==> src/rtl/pcpu_pkg.sv <==
// Shared constants for the pipelined CPU register file: default widths,
// register count and the stall counter width, plus a saturating increment.
// Latency: n/a (package only). Backpressure: n/a.
package pcpu_pkg;

   localparam int PCPU_DATA_W  = 16;
   localparam int PCPU_NREG    = 8;
   localparam int PCPU_ADDR_W  = 3;
   localparam int STALL_CNT_W  = 16;

   // Increment that sticks at all-ones instead of wrapping.
   function automatic logic [STALL_CNT_W-1:0] sat_inc(input logic [STALL_CNT_W-1:0] v);
      return (v == '1) ? v : v + 1'b1;
   endfunction

endpackage

==> src/rtl/pcpu_fwd_mux.sv <==
// Per-operand source resolution: EX, then MEM, then (optionally) WB, then array.
// Latency: combinational. Backpressure: none; the caller handles load-use stalls.
// Ports: src_ok/src_addr select the operand, *_we/*_addr/*_data are the stage
// results, arr_data is the array read, fwd_data the resolved operand.
// Macro REGFILE_BYPASS_EN adds the WB-stage forwarding term and its ports.
module pcpu_fwd_mux #(
   parameter int DATA_W = 16,
   parameter int ADDR_W = 3
) (
   input  logic              src_ok,
   input  logic [ADDR_W-1:0] src_addr,
   input  logic [DATA_W-1:0] arr_data,
   input  logic              ex_we,
   input  logic [ADDR_W-1:0] ex_addr,
   input  logic [DATA_W-1:0] ex_data,
   input  logic              mem_we,
   input  logic [ADDR_W-1:0] mem_addr,
   input  logic [DATA_W-1:0] mem_data,
`ifdef REGFILE_BYPASS_EN
   input  logic              wb_we,
   input  logic [ADDR_W-1:0] wb_addr,
   input  logic [DATA_W-1:0] wb_data,
`endif
   output logic [DATA_W-1:0] fwd_data
);

   always_comb begin
      fwd_data = arr_data;
      // Invalid or hardwired-zero sources never pick up a forwarded value.
      if (!src_ok) begin
         fwd_data = '0;
      end else if (ex_we && (ex_addr == src_addr)) begin
         fwd_data = ex_data;
      end else if (mem_we && (mem_addr == src_addr)) begin
         fwd_data = mem_data;
`ifdef REGFILE_BYPASS_EN
      end else if (wb_we && (wb_addr == src_addr)) begin
         fwd_data = wb_data;
`endif
      end
   end

endmodule

==> src/rtl/pcpu_regfile.sv <==
// Register file with EX/MEM(/WB) operand forwarding, load-use stall and board read port.
// Latency: one cycle from ra_addr/rb_addr to reg_A/reg_B; grData and stall combinational.
// Backpressure: stall asks upstream to hold its instruction; operands hold while stalled.
// Ports: clock/reset (async, active-low); state gates all activity; ra/rb/id_en
// are ID-stage reads; ex_*, mem_*, wb_* are stage results; selectGr/grData is the
// debug read port; stall_cnt counts stalled cycles, saturating.
// Macro REGFILE_BYPASS_EN: forward wb_data to a same-cycle read of wb_addr.
module pcpu_regfile
   import pcpu_pkg::*;
#(
   parameter int DATA_W  = PCPU_DATA_W,
   parameter int NREG    = PCPU_NREG,
   parameter int ADDR_W  = PCPU_ADDR_W,
   parameter int R0_ZERO = 0
) (
   input  logic                   clock,
   input  logic                   reset,
   input  logic                   state,
   input  logic [ADDR_W-1:0]      ra_addr,
   input  logic [ADDR_W-1:0]      rb_addr,
   input  logic                   id_en,
   input  logic                   ex_we,
   input  logic                   ex_load,
   input  logic [ADDR_W-1:0]      ex_addr,
   input  logic [DATA_W-1:0]      ex_data,
   input  logic                   mem_we,
   input  logic [ADDR_W-1:0]      mem_addr,
   input  logic [DATA_W-1:0]      mem_data,
   input  logic                   wb_we,
   input  logic [ADDR_W-1:0]      wb_addr,
   input  logic [DATA_W-1:0]      wb_data,
   output logic [DATA_W-1:0]      reg_A,
   output logic [DATA_W-1:0]      reg_B,
   output logic                   stall,
   input  logic [ADDR_W-1:0]      selectGr,
   output logic [DATA_W-1:0]      grData,
   output logic [STALL_CNT_W-1:0] stall_cnt
);

   logic [DATA_W-1:0] regs [NREG];
   logic [DATA_W-1:0] arr_a, arr_b, fwd_a, fwd_b;
   logic              ra_ok, rb_ok, op_load;

   // A source is real only if it names an implemented, writable register.
   function automatic logic addr_ok(input logic [ADDR_W-1:0] a);
      return (int'(a) < NREG) && !((R0_ZERO != 0) && (a == '0));
   endfunction

   assign ra_ok = addr_ok(ra_addr);
   assign rb_ok = addr_ok(rb_addr);

   // Array reads by compare-and-select so out-of-range addresses read 0
   // without indexing past the array.
   always_comb begin
      arr_a  = '0;
      arr_b  = '0;
      grData = '0;
      for (int i = 0; i < NREG; i++) begin
         if (ADDR_W'(i) == ra_addr)  arr_a  = regs[i];
         if (ADDR_W'(i) == rb_addr)  arr_b  = regs[i];
         if (ADDR_W'(i) == selectGr) grData = regs[i];
      end
   end

   // Load result is not available until MEM, so a dependent ID read must wait.
   assign stall = state && id_en && ex_we && ex_load &&
                  ((ra_ok && (ex_addr == ra_addr)) || (rb_ok && (ex_addr == rb_addr)));

   assign op_load = state && id_en && !stall;

   pcpu_fwd_mux #(.DATA_W(DATA_W), .ADDR_W(ADDR_W)) u_fwd_a (
      .src_ok   (ra_ok),
      .src_addr (ra_addr),
      .arr_data (arr_a),
      .ex_we    (ex_we),
      .ex_addr  (ex_addr),
      .ex_data  (ex_data),
      .mem_we   (mem_we),
      .mem_addr (mem_addr),
      .mem_data (mem_data),
`ifdef REGFILE_BYPASS_EN
      .wb_we    (wb_we),
      .wb_addr  (wb_addr),
      .wb_data  (wb_data),
`endif
      .fwd_data (fwd_a)
   );

   pcpu_fwd_mux #(.DATA_W(DATA_W), .ADDR_W(ADDR_W)) u_fwd_b (
      .src_ok   (rb_ok),
      .src_addr (rb_addr),
      .arr_data (arr_b),
      .ex_we    (ex_we),
      .ex_addr  (ex_addr),
      .ex_data  (ex_data),
      .mem_we   (mem_we),
      .mem_addr (mem_addr),
      .mem_data (mem_data),
`ifdef REGFILE_BYPASS_EN
      .wb_we    (wb_we),
      .wb_addr  (wb_addr),
      .wb_data  (wb_data),
`endif
      .fwd_data (fwd_b)
   );

   // Register array: write-back port; register 0 is read-only when hardwired.
   always_ff @(posedge clock or negedge reset) begin
      if (!reset) begin
         for (int i = 0; i < NREG; i++) regs[i] <= '0;
      end else if (state && wb_we) begin
         for (int i = 0; i < NREG; i++) begin
            if ((ADDR_W'(i) == wb_addr) && !((R0_ZERO != 0) && (i == 0)))
               regs[i] <= wb_data;
         end
      end
   end

   // Operand registers and stall counter.
   always_ff @(posedge clock or negedge reset) begin
      if (!reset) begin
         reg_A     <= '0;
         reg_B     <= '0;
         stall_cnt <= '0;
      end else begin
         if (op_load) begin
            reg_A <= fwd_a;
            reg_B <= fwd_b;
         end
         // stall is already forced low when halted, so the count holds then.
         if (stall) stall_cnt <= sat_inc(stall_cnt);
      end
   end

endmodule

==> config.mk <==
export PLATFORM = asap7
export DESIGN_NAME = pcpu_regfile
export DESIGN_NICKNAME = d
export VERILOG_FILES = /design/src/rtl/pcpu_pkg.sv /design/src/rtl/pcpu_fwd_mux.sv /design/src/rtl/pcpu_regfile.sv
export SDC_FILE = /design/constraint.sdc
export NUM_CORES = 1
export LEC_CHECK = 0
export BUFFER_PORTS_ARGS = -buffer_cell BUFx2_ASAP7_75t_R
export CAP_MARGIN = 20
export CORE_UTILIZATION = 40
export CORNER = TC
export CTS_CLUSTER_SIZE = 16
export DETAILED_ROUTE_END_ITERATION = 16
export SLEW_MARGIN = 10
export SYNTH_ARGS = -nofsm -noshare
export SYNTH_HDL_FRONTEND = slang
export SYNTH_HIERARCHICAL = 1
export SYNTH_MINIMUM_KEEP_SIZE = 0
export SYNTH_SLANG_ARGS = --single-unit
==> constraint.sdc <==
# times in ps, capacitances in fF
create_clock -name clock -period 350 [get_ports clock]
set_input_delay 70 -clock clock [delete_from_list [all_inputs] [get_ports clock]]
set_output_delay 70 -clock clock [all_outputs]
set_load 3 [all_outputs]
==> key figures, run 1 <==
STA
  • Unrepaired setup endpoints after global routing: true
  • Fmax: 2.759 GHz
  • Worst slew pin tran: 124.1 ps
  • Post-layout min period: 362.4 ps
  • Setup TNS: -34.54 ps
  • Final hold vios: 0
  • Slew HR: 61.22%
  • Worst setup margin: -12.42 ps
  • Clk_skew: 6.627 ps
  • Slew Limit Fails: 0
  • Tcrit/Tclk final: 103.5%
  • Final setup vio count: 3

Clock tree
  • Total CTS buffers: 17
  • Reg clk slew, reported paths: 19 ps
  • Clock Tree Buf Depth: 2
  • Root Driver: BUFx4
  • # H-tree levels: 4
  • CTS tree: done
  • Clock sink count: 176
  • Clock Latency Late Sink: 90 ps

Setup path
  • Startpoint types: input pin
  • Slowest cell delay on critical path: 48 ps
  • Critical path origin: selectGr[2]
  • Crit Path Max Fanout: 5
  • Flop-to-flop setup slack: 16 ps
  • Critical path data required time: 280 ps
  • FF-to-FF End: stall_cnt[13]
  • Worst Setup Path Type: input pin to output port
  • Endpoint class of the critical path: output port
  • Worst path slowest cell: OR3x2
  • Worst r2r path cells: 7
  • Arr. time, crit path: 292 ps
  • Crit path to: grData[9]
  • Critical Path Most Common Cell: OA211x2
  • Worst path cell trace: BUFx2, INVx1, OR3x2, OA222x2, OA211x2, OA211x2, INVx2, BUFx6f
  • Worst R2R Start: stall_cnt[2]

Synthesis
  • Seq/Total Area, Yosys: 40.95%
  • Post-synthesis cell type count: 36
  • Synth top cells by count: DFFASRHQNx1, OAI22x1, NOR2x1
  • Fraction of the mapped netlist area in compound gates: 31.85%
  • Mean area per synthesized cell: 0.1468 µm²
  • Synth Flop Type: DFFASRHQNx1
  • Synth warn: 34
  • Post-synth top area share: 40.95%
  • Synth area leader: DFFASRHQNx1
  • Ranking of synthesized cells by area: DFFASRHQNx1, OAI22x1, NOR2x1, AO21x1, BUFx2
  • Post-synth ARST share: 100.0%
  • Largest family of logic cells by synthesized area: compound AO/OA/AOI/OAI gates
  • Simple-gate portion of the synthesized area: 17.78%
  • Most common cell in the netlist: DFFASRHQNx1
  • Seq cells post-synth: 176
  • Gate Count Post-Synth: 1110
  • Post-Syn Area: 162.9 µm²
  • Xor/xnor share of the synthesized area: 3.034%
  • Post-synthesis adder-cell area fraction: 0%

Layout
  • FF/Latch Area: 66.72 µm²
  • Final Non-Filler Cells: 1667
  • Multi-input combinational cell area: 85.88 µm²
  • Share of layout cells above drive strength 1: 30.22%
  • Layout fillers: 2161
  • Area growth syn-to-layout: 21.62%
  • Fin nets: 1582
  • ANT cells: 0

Placement
  • Hpwl dp: 3480 µm
  • Dpl ws: -25.47 ps
  • IO buf count: 138
  • Placer Congestion: 0.5957
  • Dpl cells: 1603

Run status
  • Status: complete, but fails checks
  • Failing checks: setup timing

Global route
  • Overflow after GRT: 0
  • First-pass GRT wire length: 7099 µm
  • Total Routing Usage GR: 11.96%
  • Vias in the first global route: 11524
  • Largest net degree at the start of global routing: 53

Routing
  • Vias: 13685
  • Drt first pass iters: 5
  • Starting DRT DRC Count: 309
  • Antenna-violating nets left: 0
  • Drt via density: 8.209
  • Routed len/inst: 2.930 µm
  • DR DRC count: 0
  • Final wirelength: 4884 µm

Hold path
  • Worst Hold Class: input pin to flip-flop

Run
  • Max-cap violations: 0

Power
  • Switching part of the total: 37.19%
  • Total Power: 2.010 mW
  • Sequential power share: 43.3%
  • Switching Power: 0.7474 mW
  • Lkg Pwr: 145.1 nW
  • Internal power: 1.262 mW
  • Combinational Power Share: 34.1%
  • Worst vdd ir: 0.003201 V
  • Power density over the cells: 10140 nW/µm²
  • Power share of the clock group: 22.6%

Floorplan
  • Die Wd: 22.18 µm
  • Die area: 492.0 µm²
  • Row count: 74
  • Core ar.: 402.4 µm²
  • DIE HEIGHT: 22.18 µm
  • Number of I/O pins: 139
  • Starting Density: 40.48%
## kinds of logic (layout without fill, tap and decap cells)
logic type      count (synthesis)  count (layout)
other cells                     1             190
simple gates                  317             317
compound gates                427             427
buf+inv                       159             379
flops                         176             176
xor+xnor                       30              30
## routing by layer
metal	share of wire, %	wire (µm)	vias to the layer above	GRT usage [%]
M1	-	-	4686	-
M7	0	0	-	0
M2	37	1795	7691	29.26
M3	47	2287	1169	23.10
M5	2.8	138	0	2.870
M4	14	663	139	3.504
M6	0	0	0	0
## repair_timing
action	CTS	global route
pin swaps	12	3
gates cloned	2	0
resized for setup	21	11
setup buffers	25	5
hold buffers	1	1
setup endpoints to repair	15	15
endpoints found under the hold margin	31	1
## worst min path at each step
stage                     cells after the start       endpoint          start  slack, ps
after floorplan                               0       reg_A[0]          reset         49
after global placement                        1  stall_cnt[14]  stall_cnt[15]         63
after detailed placement                      1  stall_cnt[14]  stall_cnt[15]         64
after CTS                                     2       reg_A[9]          reset          3
after global routing                          2      regs[116]     wb_data[4]          5
final                                         2       regs[30]    wb_data[14]         13
## power groups by stage
| stage | Combinational (mW) | Sequential [mW] | Clock, mW |
|---|---|---|---|
| 6_report | 0.685 | 0.870 | 0.454 |
| 5_1_grt | 0.714 | 0.877 | 0.476 |
| 4_1_cts | 0.674 | 0.868 | 0.458 |
| 3_5_place_dp | 0.632 | 0.893 | 0 |
| 3_3_place_gp | 0.628 | 0.895 | 0 |
| 2_1_floorplan | 0.467 | 0.866 | 0 |
## stage by stage
step           util, %  instance area (µm²)  hold slack [ps]
2_1_floorplan        -                171.3            48.84
3_3_place_gp     47.20                189.9            63.23
3_5_place_dp     47.20                189.9            63.90
4_1_cts          49.05                197.4            2.689
5_1_grt          49.24                198.1            5.231
6_report         49.24                198.1            12.78
## registers in the layout, indices dropped and copies added, names as in the netlist
| signal | cells |
|---|---|
| stall_cnt | 16 |
| reg_B | 16 |
| regs | 128 |
| reg_A | 16 |
## worst max-delay path, delay by kind of cell
family                 cells  cell delay (ps)
AND/OR/NAND/NOR            1               48
AO/OA/AOI/OAI              3              108
buffers and inverters      4               64
## cells in the final DEF, fill, tap and decap left out, drive strengths merged, types with 38 or more instances in the layout
master / instances
BUF: 304
TIEHI: 190
DFFASRHQN: 176
OAI22: 148
NOR2: 135
AO21: 132
INV: 75
OR3: 44
OR4: 40
OA211: 39
AND3: 38
## final cells by class
type                            instances  area share [%]
Clock buffer                           21           1.847
Inverter                               66           1.486
Sequential cell                       176           33.67
Tap cell                              148           2.178
Timing Repair Buffer                  283           12.89
Clock inverter                          9          0.3900
Tie cell                              190           4.194
Multi-Input combinational cell        774           43.34
No activity file was read; power rests on OpenSTA's default activity.
==> run 2: changes to the inputs <==
==> constraint.sdc (replaced) <==
# times in ps, capacitances in fF
create_clock -name clock -period 430 [get_ports clock]
set_input_delay 86 -clock clock [delete_from_list [all_inputs] [get_ports clock]]
set_output_delay 86 -clock clock [all_outputs]
set_load 3 [all_outputs]
==> run 2 against run 1 <==
Effect of this change:
- the run now ends clean
- combinational power fell by 29%
- cell area fell by 4.0%
- register-to-register slack improved by 68 ps
- clock power fell by 8.6%
- sequential share of layout area rose by 1.4 points
- cell count fell by 4.5%
- sequential power fell by 16%
- largest cell class unchanged
- largest power group unchanged
==> key figures, run 2 (synthesized netlist as in run 1, its figures left out) <==
Global route
  • Total Routing Usage GR: 11.64% (-0.32 points)
  • Overflow after GRT: 0 (unchanged)
  • Vias in the first global route: 11373 (-1.3%)
  • First-pass GRT wire length: 6950 µm (-2.1%)
  • Largest net degree at the start of global routing: 48 (-9.4%)

Floorplan
  • DIE HEIGHT: 22.18 µm (unchanged)
  • Row count: 74 (unchanged)
  • Starting Density: 40.48% (unchanged)
  • Core ar.: 402.4 µm² (unchanged)
  • Number of I/O pins: 139 (unchanged)
  • Die area: 492.0 µm² (unchanged)
  • Die Wd: 22.18 µm (unchanged)

Clock tree
  • Reg clk slew, reported paths: 18 ps (about the same)
  • Root Driver: BUFx4
  • # Post-CTS Setup Buffers: 0 (-100%)
  • PostCTS Resize Cnt: 0 (-100%)
  • Post-CTS Hold Fix Bufs: 0 (-1)
  • Clock Latency Late Sink: 92 ps (+2 ps)
  • Clock sink count: 176 (unchanged)
  • # H-tree levels: 4 (unchanged)
  • Clock Tree Buf Depth: 2 (unchanged)
  • CTS tree: done
  • Total CTS buffers: 17 (unchanged)

Setup path
  • Startpoint types: input pin
  • Endpoint class of the critical path: output port
  • Worst Setup Path Type: input pin to output port
  • Arr. time, crit path: 323 ps (+30 ps)
  • Crit Path Max Fanout: 12 (+7)
  • Critical path data required time: 344 ps (+64 ps)

Hold path
  • Worst Hold Class: input pin to async pin

STA
  • Worst slew pin tran: 181.2 ps (+57.05 ps)
  • Final setup vio count: 0 (-3)
  • Tcrit/Tclk final: 95.04%
  • Final hold vios: 0 (unchanged)
  • Unrepaired setup endpoints after global routing: false
  • Slew HR: 43.39% (-18 points)
  • Slew Limit Fails: 0 (unchanged)
  • Clk_skew: 7.455 ps (+0.8280 ps)
  • Setup TNS: 0 ps (+34.54 ps)
  • Post-layout min period: 408.7 ps
  • Fmax: 2.447 GHz

Placement
  • IO buf count: 138 (unchanged)
  • Hpwl dp: 3402 µm (-2.2%)
  • Placer Congestion: 0.5970 (+0.22%)

Routing
  • Drt via density: 8.437 (+2.8%)
  • Drt first pass iters: 5 (unchanged)
  • DR DRC count: 0 (unchanged)
  • Routed len/inst: 2.992 µm (+2.1%)
  • Final wirelength: 4764 µm (-2.5%)
  • Antenna-violating nets left: 0 (unchanged)
  • Starting DRT DRC Count: 431 (+39%)
  • Vias: 13431 (-1.9%)

Run status
  • Status: finished, final reports clean

Power
  • Power density over the cells: 8579 nW/µm² (-15%)
  • Lkg Pwr: 129.1 nW (-11%)
  • Worst vdd ir: 0.002653 V (-17%)

Layout
  • Most frequent cells in the layout: TIEHIx1, DFFASRHQNx1, OAI22x1, BUFx2, NOR2x1
  • Area growth syn-to-layout: 16.82%
  • Largest Register: regs
  • Max FFs per register: 128 (unchanged)
  • Most common cell after layout, fill and taps aside: TIEHIx1
  • Share of layout cells above drive strength 1: 25.97% (-4.2 points)
  • ANT cells: 0 (unchanged)
  • Utilization after layout: 47.29% (-1.9 points)
  • Fin nets: 1505 (-4.9%)

Run
  • Max-cap violations: 0 (unchanged)
==> run 2: power by group <==
group / leakage (nW) / internal [mW] / switching [mW] / total, mW
sequential: 30.9 / 0.550 / 0.181 / 0.732
clock: 7.56 / 0.215 / 0.200 / 0.415
combinational: 90.6 / 0.257 / 0.228 / 0.486
total: 129 / 1.02 / 0.610 / 1.63
==> run 2: worst paths after layout <==
check | from | endpoint | slack, ps | depth (start not counted)
hold / removal | reset | regs[24] | 20 | 1
hold reg to reg | stall_cnt[15] | stall_cnt[14] | 57 | 1
setup reg to reg | stall_cnt[1] | stall_cnt[2] | 84 | 6
max in group asynchronous | reset | regs[125] | 298 | 2
min in group clock | wb_data[6] | regs[6] | 26 | 2
setup / recovery | selectGr[1] | grData[2] | 21 | 8
==> run 2: routing by layer <==
metal  wire [µm]  track usage, %  vias to the layer above
M1             -               -                     4533
M2          1824           28.69                     7603
M3          2188           21.98                     1147
M4           615           4.023                      143
M5           128           2.613                        5
M6             7               0                        0
M7             0               0                        -
==> run 2: area by class of cell <==
type / count / area, µm²
multi-input cells: 774 / 85.80
tie cells: 190 / 8.311
clock buffers: 21 / 4.155
clock inverters: 11 / 1.735
flip-flops and latches: 176 / 66.72
fillers: 2115 / 212.1
inverters: 66 / 2.887
repair buffers: 206 / 16.39
well taps: 148 / 4.316
==> run 2: worst max-delay path: stages <==
cell and delay [ps]:
BUFx2 21, INVx1 19, OR3x1 34, BUFx3 46, OA222x2 43, OAI21x1 11, OR3x1 33, BUFx2 25
==> run 2: through the flow <==
step	std cells	area [µm²]	worst slack [ps]	total power, mW	hold WS, ps
final	1592	190.3	21.32	1.633	20.20
after global routing	1592	190.3	8.993	1.679	14.96
after CTS	1592	190.3	17.93	1.632	13.99
after detailed placement	1560	184.4	22.84	1.220	61.94
after global placement	1560	184.4	26.07	1.217	60.68
after floorplan	1299	171.2	50.20	1.085	58.94
==> run 3: changes to the inputs <==
--- a/config.mk
+++ b/config.mk
@@ -5,12 +5,15 @@
 export SDC_FILE = /design/constraint.sdc
 export NUM_CORES = 1
 export LEC_CHECK = 0
+export ABC_AREA = 1
 export BUFFER_PORTS_ARGS = -buffer_cell BUFx2_ASAP7_75t_R
 export CAP_MARGIN = 20
 export CORE_UTILIZATION = 40
 export CORNER = TC
 export CTS_CLUSTER_SIZE = 16
 export DETAILED_ROUTE_END_ITERATION = 16
+export REMOVE_ABC_BUFFERS = 1
+export SKIP_LAST_GASP = 1
 export SLEW_MARGIN = 10
 export SYNTH_ARGS = -nofsm -noshare
 export SYNTH_HDL_FRONTEND = slang
==> run 3 against run 2 <==
Effect of this change:
- sequential power is 5.7% lower
- maximum frequency is 2.2% higher
- sequential cell count stayed put
- total power is 19% higher
- cell area is 15% higher
- synthesized cell count is 36% higher
- routed wire length is 10% higher
- area after synthesis is 17% higher
- core utilization is 0.83 points lower
- hold slack worse by 6.2 ps
- via count is 11% higher
- critical path depth is 2 lower
- critical path type unchanged
- critical endpoint is now grData[5]
==> key figures, run 3 <==
Power
  • Worst vdd ir: 0.005014 V (+89%)
  • Power density over the cells: 8875 nW/µm² (+3.4%)
  • Switching part of the total: 39.90% (+2.5 points)
  • Sequential power share: 35.6% (-9.2 points)
  • Internal power: 1.165 mW (+14%)
  • Combinational Power Share: 37.0% (+7.2 points)
  • Power share of the clock group: 27.3% (+1.9 points)
  • Switching Power: 0.7734 mW (+27%)
  • Lkg Pwr: 145.2 nW (+12%)

Floorplan
  • Core ar.: 470.1 µm² (+17%)
  • Die area: 567.2 µm² (+15%)
  • Number of I/O pins: 139 (unchanged)
  • Die Wd: 23.82 µm (+7.4%)
  • Row count: 80 (+8.1%)
  • DIE HEIGHT: 23.82 µm (+7.4%)
  • Starting Density: 40.51% (about the same)

STA
  • Unrepaired setup endpoints after global routing: false
  • Hold WS: 13.98 ps (-6.218 ps)
  • Fmax: 2.500 GHz (+2.2%)
  • Slew HR: 29.33% (-14 points)
  • Slew Limit Fails: 0 (unchanged)
  • Worst setup margin: 30.01 ps (+8.691 ps)
  • Setup TNS: 0 ps (unchanged)
  • Tcrit/Tclk final: 93.02% (-2.0 points)
  • Clk_skew: 17.08 ps (+9.621 ps)
  • Worst slew pin tran: 226.1 ps (+44.99 ps)
  • Post-layout min period: 400.0 ps (-8.691 ps)
  • Final setup vio count: 0 (unchanged)
  • Final hold vios: 0 (unchanged)

Synthesis
  • Xor/xnor share of the synthesized area: 2.542% (-0.49 points)
  • Synth warn: 34 (unchanged)
  • Post-synth top area share: 35.04% (-5.9 points)
  • Post-synthesis adder-cell area fraction: 0% (unchanged)
  • Mean area per synthesized cell: 0.1263 µm² (-14%)
  • Gate Count Post-Synth: 1508 (+36%)
  • Largest family of logic cells by synthesized area: compound AO/OA/AOI/OAI gates
  • Post-synthesis cell type count: 35 (-2.8%)
  • Most common cell in the netlist: INVx1
  • Ranking of synthesized cells by area: DFFASRHQNx1, NOR2x1, OAI21x1, NAND2x1, AO21x1
  • Seq cells post-synth: 176 (unchanged)
  • Synth area leader: DFFASRHQNx1
  • Post-Syn Area: 190.4 µm² (+17%)
  • Seq/Total Area, Yosys: 35.04% (-5.9 points)
  • Simple-gate portion of the synthesized area: 24.63% (+6.9 points)
  • Synth top cells by count: INVx1, DFFASRHQNx1, NOR2x1
  • Post-synth ARST share: 100.0% (unchanged)
  • Synth Flop Type: DFFASRHQNx1
  • Fraction of the mapped netlist area in compound gates: 27.11% (-4.7 points)

Placement
  • Dpl cells: 1952 (+25%)
  • Hpwl dp: 3827 µm (+12%)
  • Placer Congestion: 0.6193 (+3.7%)
  • Dpl ws: 7.746 ps (-15.09 ps)
  • Placed cell area: 210.5 µm² (+14%)
  • IO buf count: 138 (unchanged)

Clock tree
  • PostCTS Resize Cnt: 0 (unchanged)
  • Root Driver: BUFx8
  • # H-tree levels: 4 (unchanged)
  • Reg clk slew, reported paths: 15 ps (-2 ps)
  • Clock Tree Buf Depth: 2 (unchanged)
  • CTS tree: done
  • Clock sink count: 176 (unchanged)
  • Total CTS buffers: 17 (unchanged)
  • Clock Latency Late Sink: 92 ps (about the same)

Setup path
  • Worst r2r path cells: 10 (+4)
  • Critical Path Most Common Cell: BUFx2
  • Flop-to-flop setup slack: 90 ps (+6 ps)
  • Endpoint class of the critical path: output port
  • Slowest cell delay on critical path: 53 ps (+8 ps)
  • FF-to-FF End: stall_cnt[14]
  • Arr. time, crit path: 314 ps (-9 ps)
  • Worst path slowest cell: AND2x2
  • Crit path to: grData[5]
  • Worst R2R Start: stall_cnt[3]
  • Worst Setup Path Type: input pin to output port
  • Critical path data required time: 344 ps (about the same)
  • Crit Path Max Fanout: 13 (+1)
  • Worst path cell trace: BUFx2, NOR2x1, AND2x2, AO32x1, OR4x1, BUFx2
  • Startpoint types: input pin
  • Critical path origin: selectGr[0]

Global route
  • Total Routing Usage GR: 11.25% (-0.39 points)
  • M3 usage: 21.36% (-0.62 points)
  • M2 GRT Util: 26.95% (-1.7 points)
  • Largest net degree at the start of global routing: 82 (+71%)
  • M4 Use GR: 4.002% (-0.022 points)
  • Overflow after GRT: 0 (unchanged)
  • Vias in the first global route: 13117 (+15%)
  • Gr busiest metal: M2
  • First-pass GRT wire length: 7800 µm (+12%)

Layout
  • Final Non-Filler Cells: 1985 (+25%)
  • Most frequent cells in the layout: INVx1, TIEHIx1, DFFASRHQNx1, NOR2x1, NAND2x1
  • Max FFs per register: 128 (unchanged)
  • Most common cell after layout, fill and taps aside: INVx1
  • Fin area: 218.4 µm² (+15%)
  • Area growth syn-to-layout: 14.71%
  • Largest Register: regs
  • Layout fillers: 2548 (+20%)
  • Fin nets: 1886 (+25%)
  • Share of layout cells above drive strength 1: 18.79% (-7.2 points)
  • ANT cells: 0 (unchanged)

Run
  • Max-cap violations: 0 (unchanged)

Routing
  • Drt via density: 7.525 (-11%)
  • Drt first pass iters: 4 (-1)
  • Starting DRT DRC Count: 408 (-5.3%)
  • Routed len/inst: 2.641 µm (-12%)
  • Vias: 14938 (+11%)
  • DR DRC count: 0 (unchanged)
  • Antenna-violating nets left: 0 (unchanged)
  • Final wirelength: 5242 µm (+10%)

Run status
  • Status: finished, final reports clean

Hold path
  • Worst Hold Class: input pin to async pin
run 3: changes by cell type in the layout (fill, tap and decap cells not counted), moves of 37 or more:
cell and change:
AO32x1 +53, AOI22x1 +37, INVx1 +206, NAND2x1 +110
OAI21x1 +108, OAI22x1 -147, OR3x1 -40
run 3: final cells by class:
class	count	area, µm²	area share, %
multi-input cells	964	103.4	47.32
flip-flops and latches	176	66.72	30.55
repair buffers	196	15.69	7.183
inverters	279	12.33	5.648
tie cells	178	7.786	3.565
clock buffers	18	5.482	2.510
well taps	160	4.666	2.136
clock inverters	14	2.377	1.088
run 3: worst max-delay path: cells and delay by family:
| family | cells | cell delay (ps) |
|---|---|---|
| buf+inv | 2 | 55 |
| compound gates | 1 | 46 |
| simple gates | 3 | 122 |
run 3: what timing repair did:
action,CTS,global route
setup buffers,0,0
setup endpoints to repair,0,0
hold buffers,1,0
hold endpoints to repair,19,0
run 3: worst min path at each step:
stage | from | endpoint | cells past startpoint
2_1_floorplan | stall_cnt[9] | stall_cnt[9] | 1
3_3_place_gp | reg_A[8] | reg_A[8] | 1
3_5_place_dp | reg_A[5] | reg_A[5] | 1
4_1_cts | reset | regs[105] | 2
5_1_grt | reset | regs[25] | 2
6_report | reset | regs[25] | 2
run 3: cells by family after synthesis:
group | Yosys count
XOR/XNOR | 30
other | 1
flip-flops | 176
buffers and inverters | 367
AO/OA/AOI/OAI | 462
AND/OR/NAND/NOR | 472
run 3: power by group through the flow:
stage,registers [mW],logic (mW),clock network [mW]
after floorplan,0.680,0.556,0
after global placement,0.698,0.708,0
after detailed placement,0.698,0.713,0
after CTS,0.690,0.715,0.536
after global routing,0.698,0.752,0.554
final,0.690,0.718,0.530
run 3: metrics by stage:
| stage | total power [mW] | util, % |
|---|---|---|
| floorplan | 1.236 | - |
| global placement | 1.406 | 44.78 |
| detailed placement | 1.410 | 44.78 |
| CTS | 1.942 | 46.46 |
| global route | 2.004 | 46.46 |
| finish | 1.938 | 46.46 |
run 3: metal layers:
metal | vias up | routed length (µm)
M7 | - | 0
M6 | 0 | 0
M5 | 2 | 165
M4 | 156 | 627
M3 | 1070 | 2449
M2 | 8300 | 2000
M1 | 5410 | -
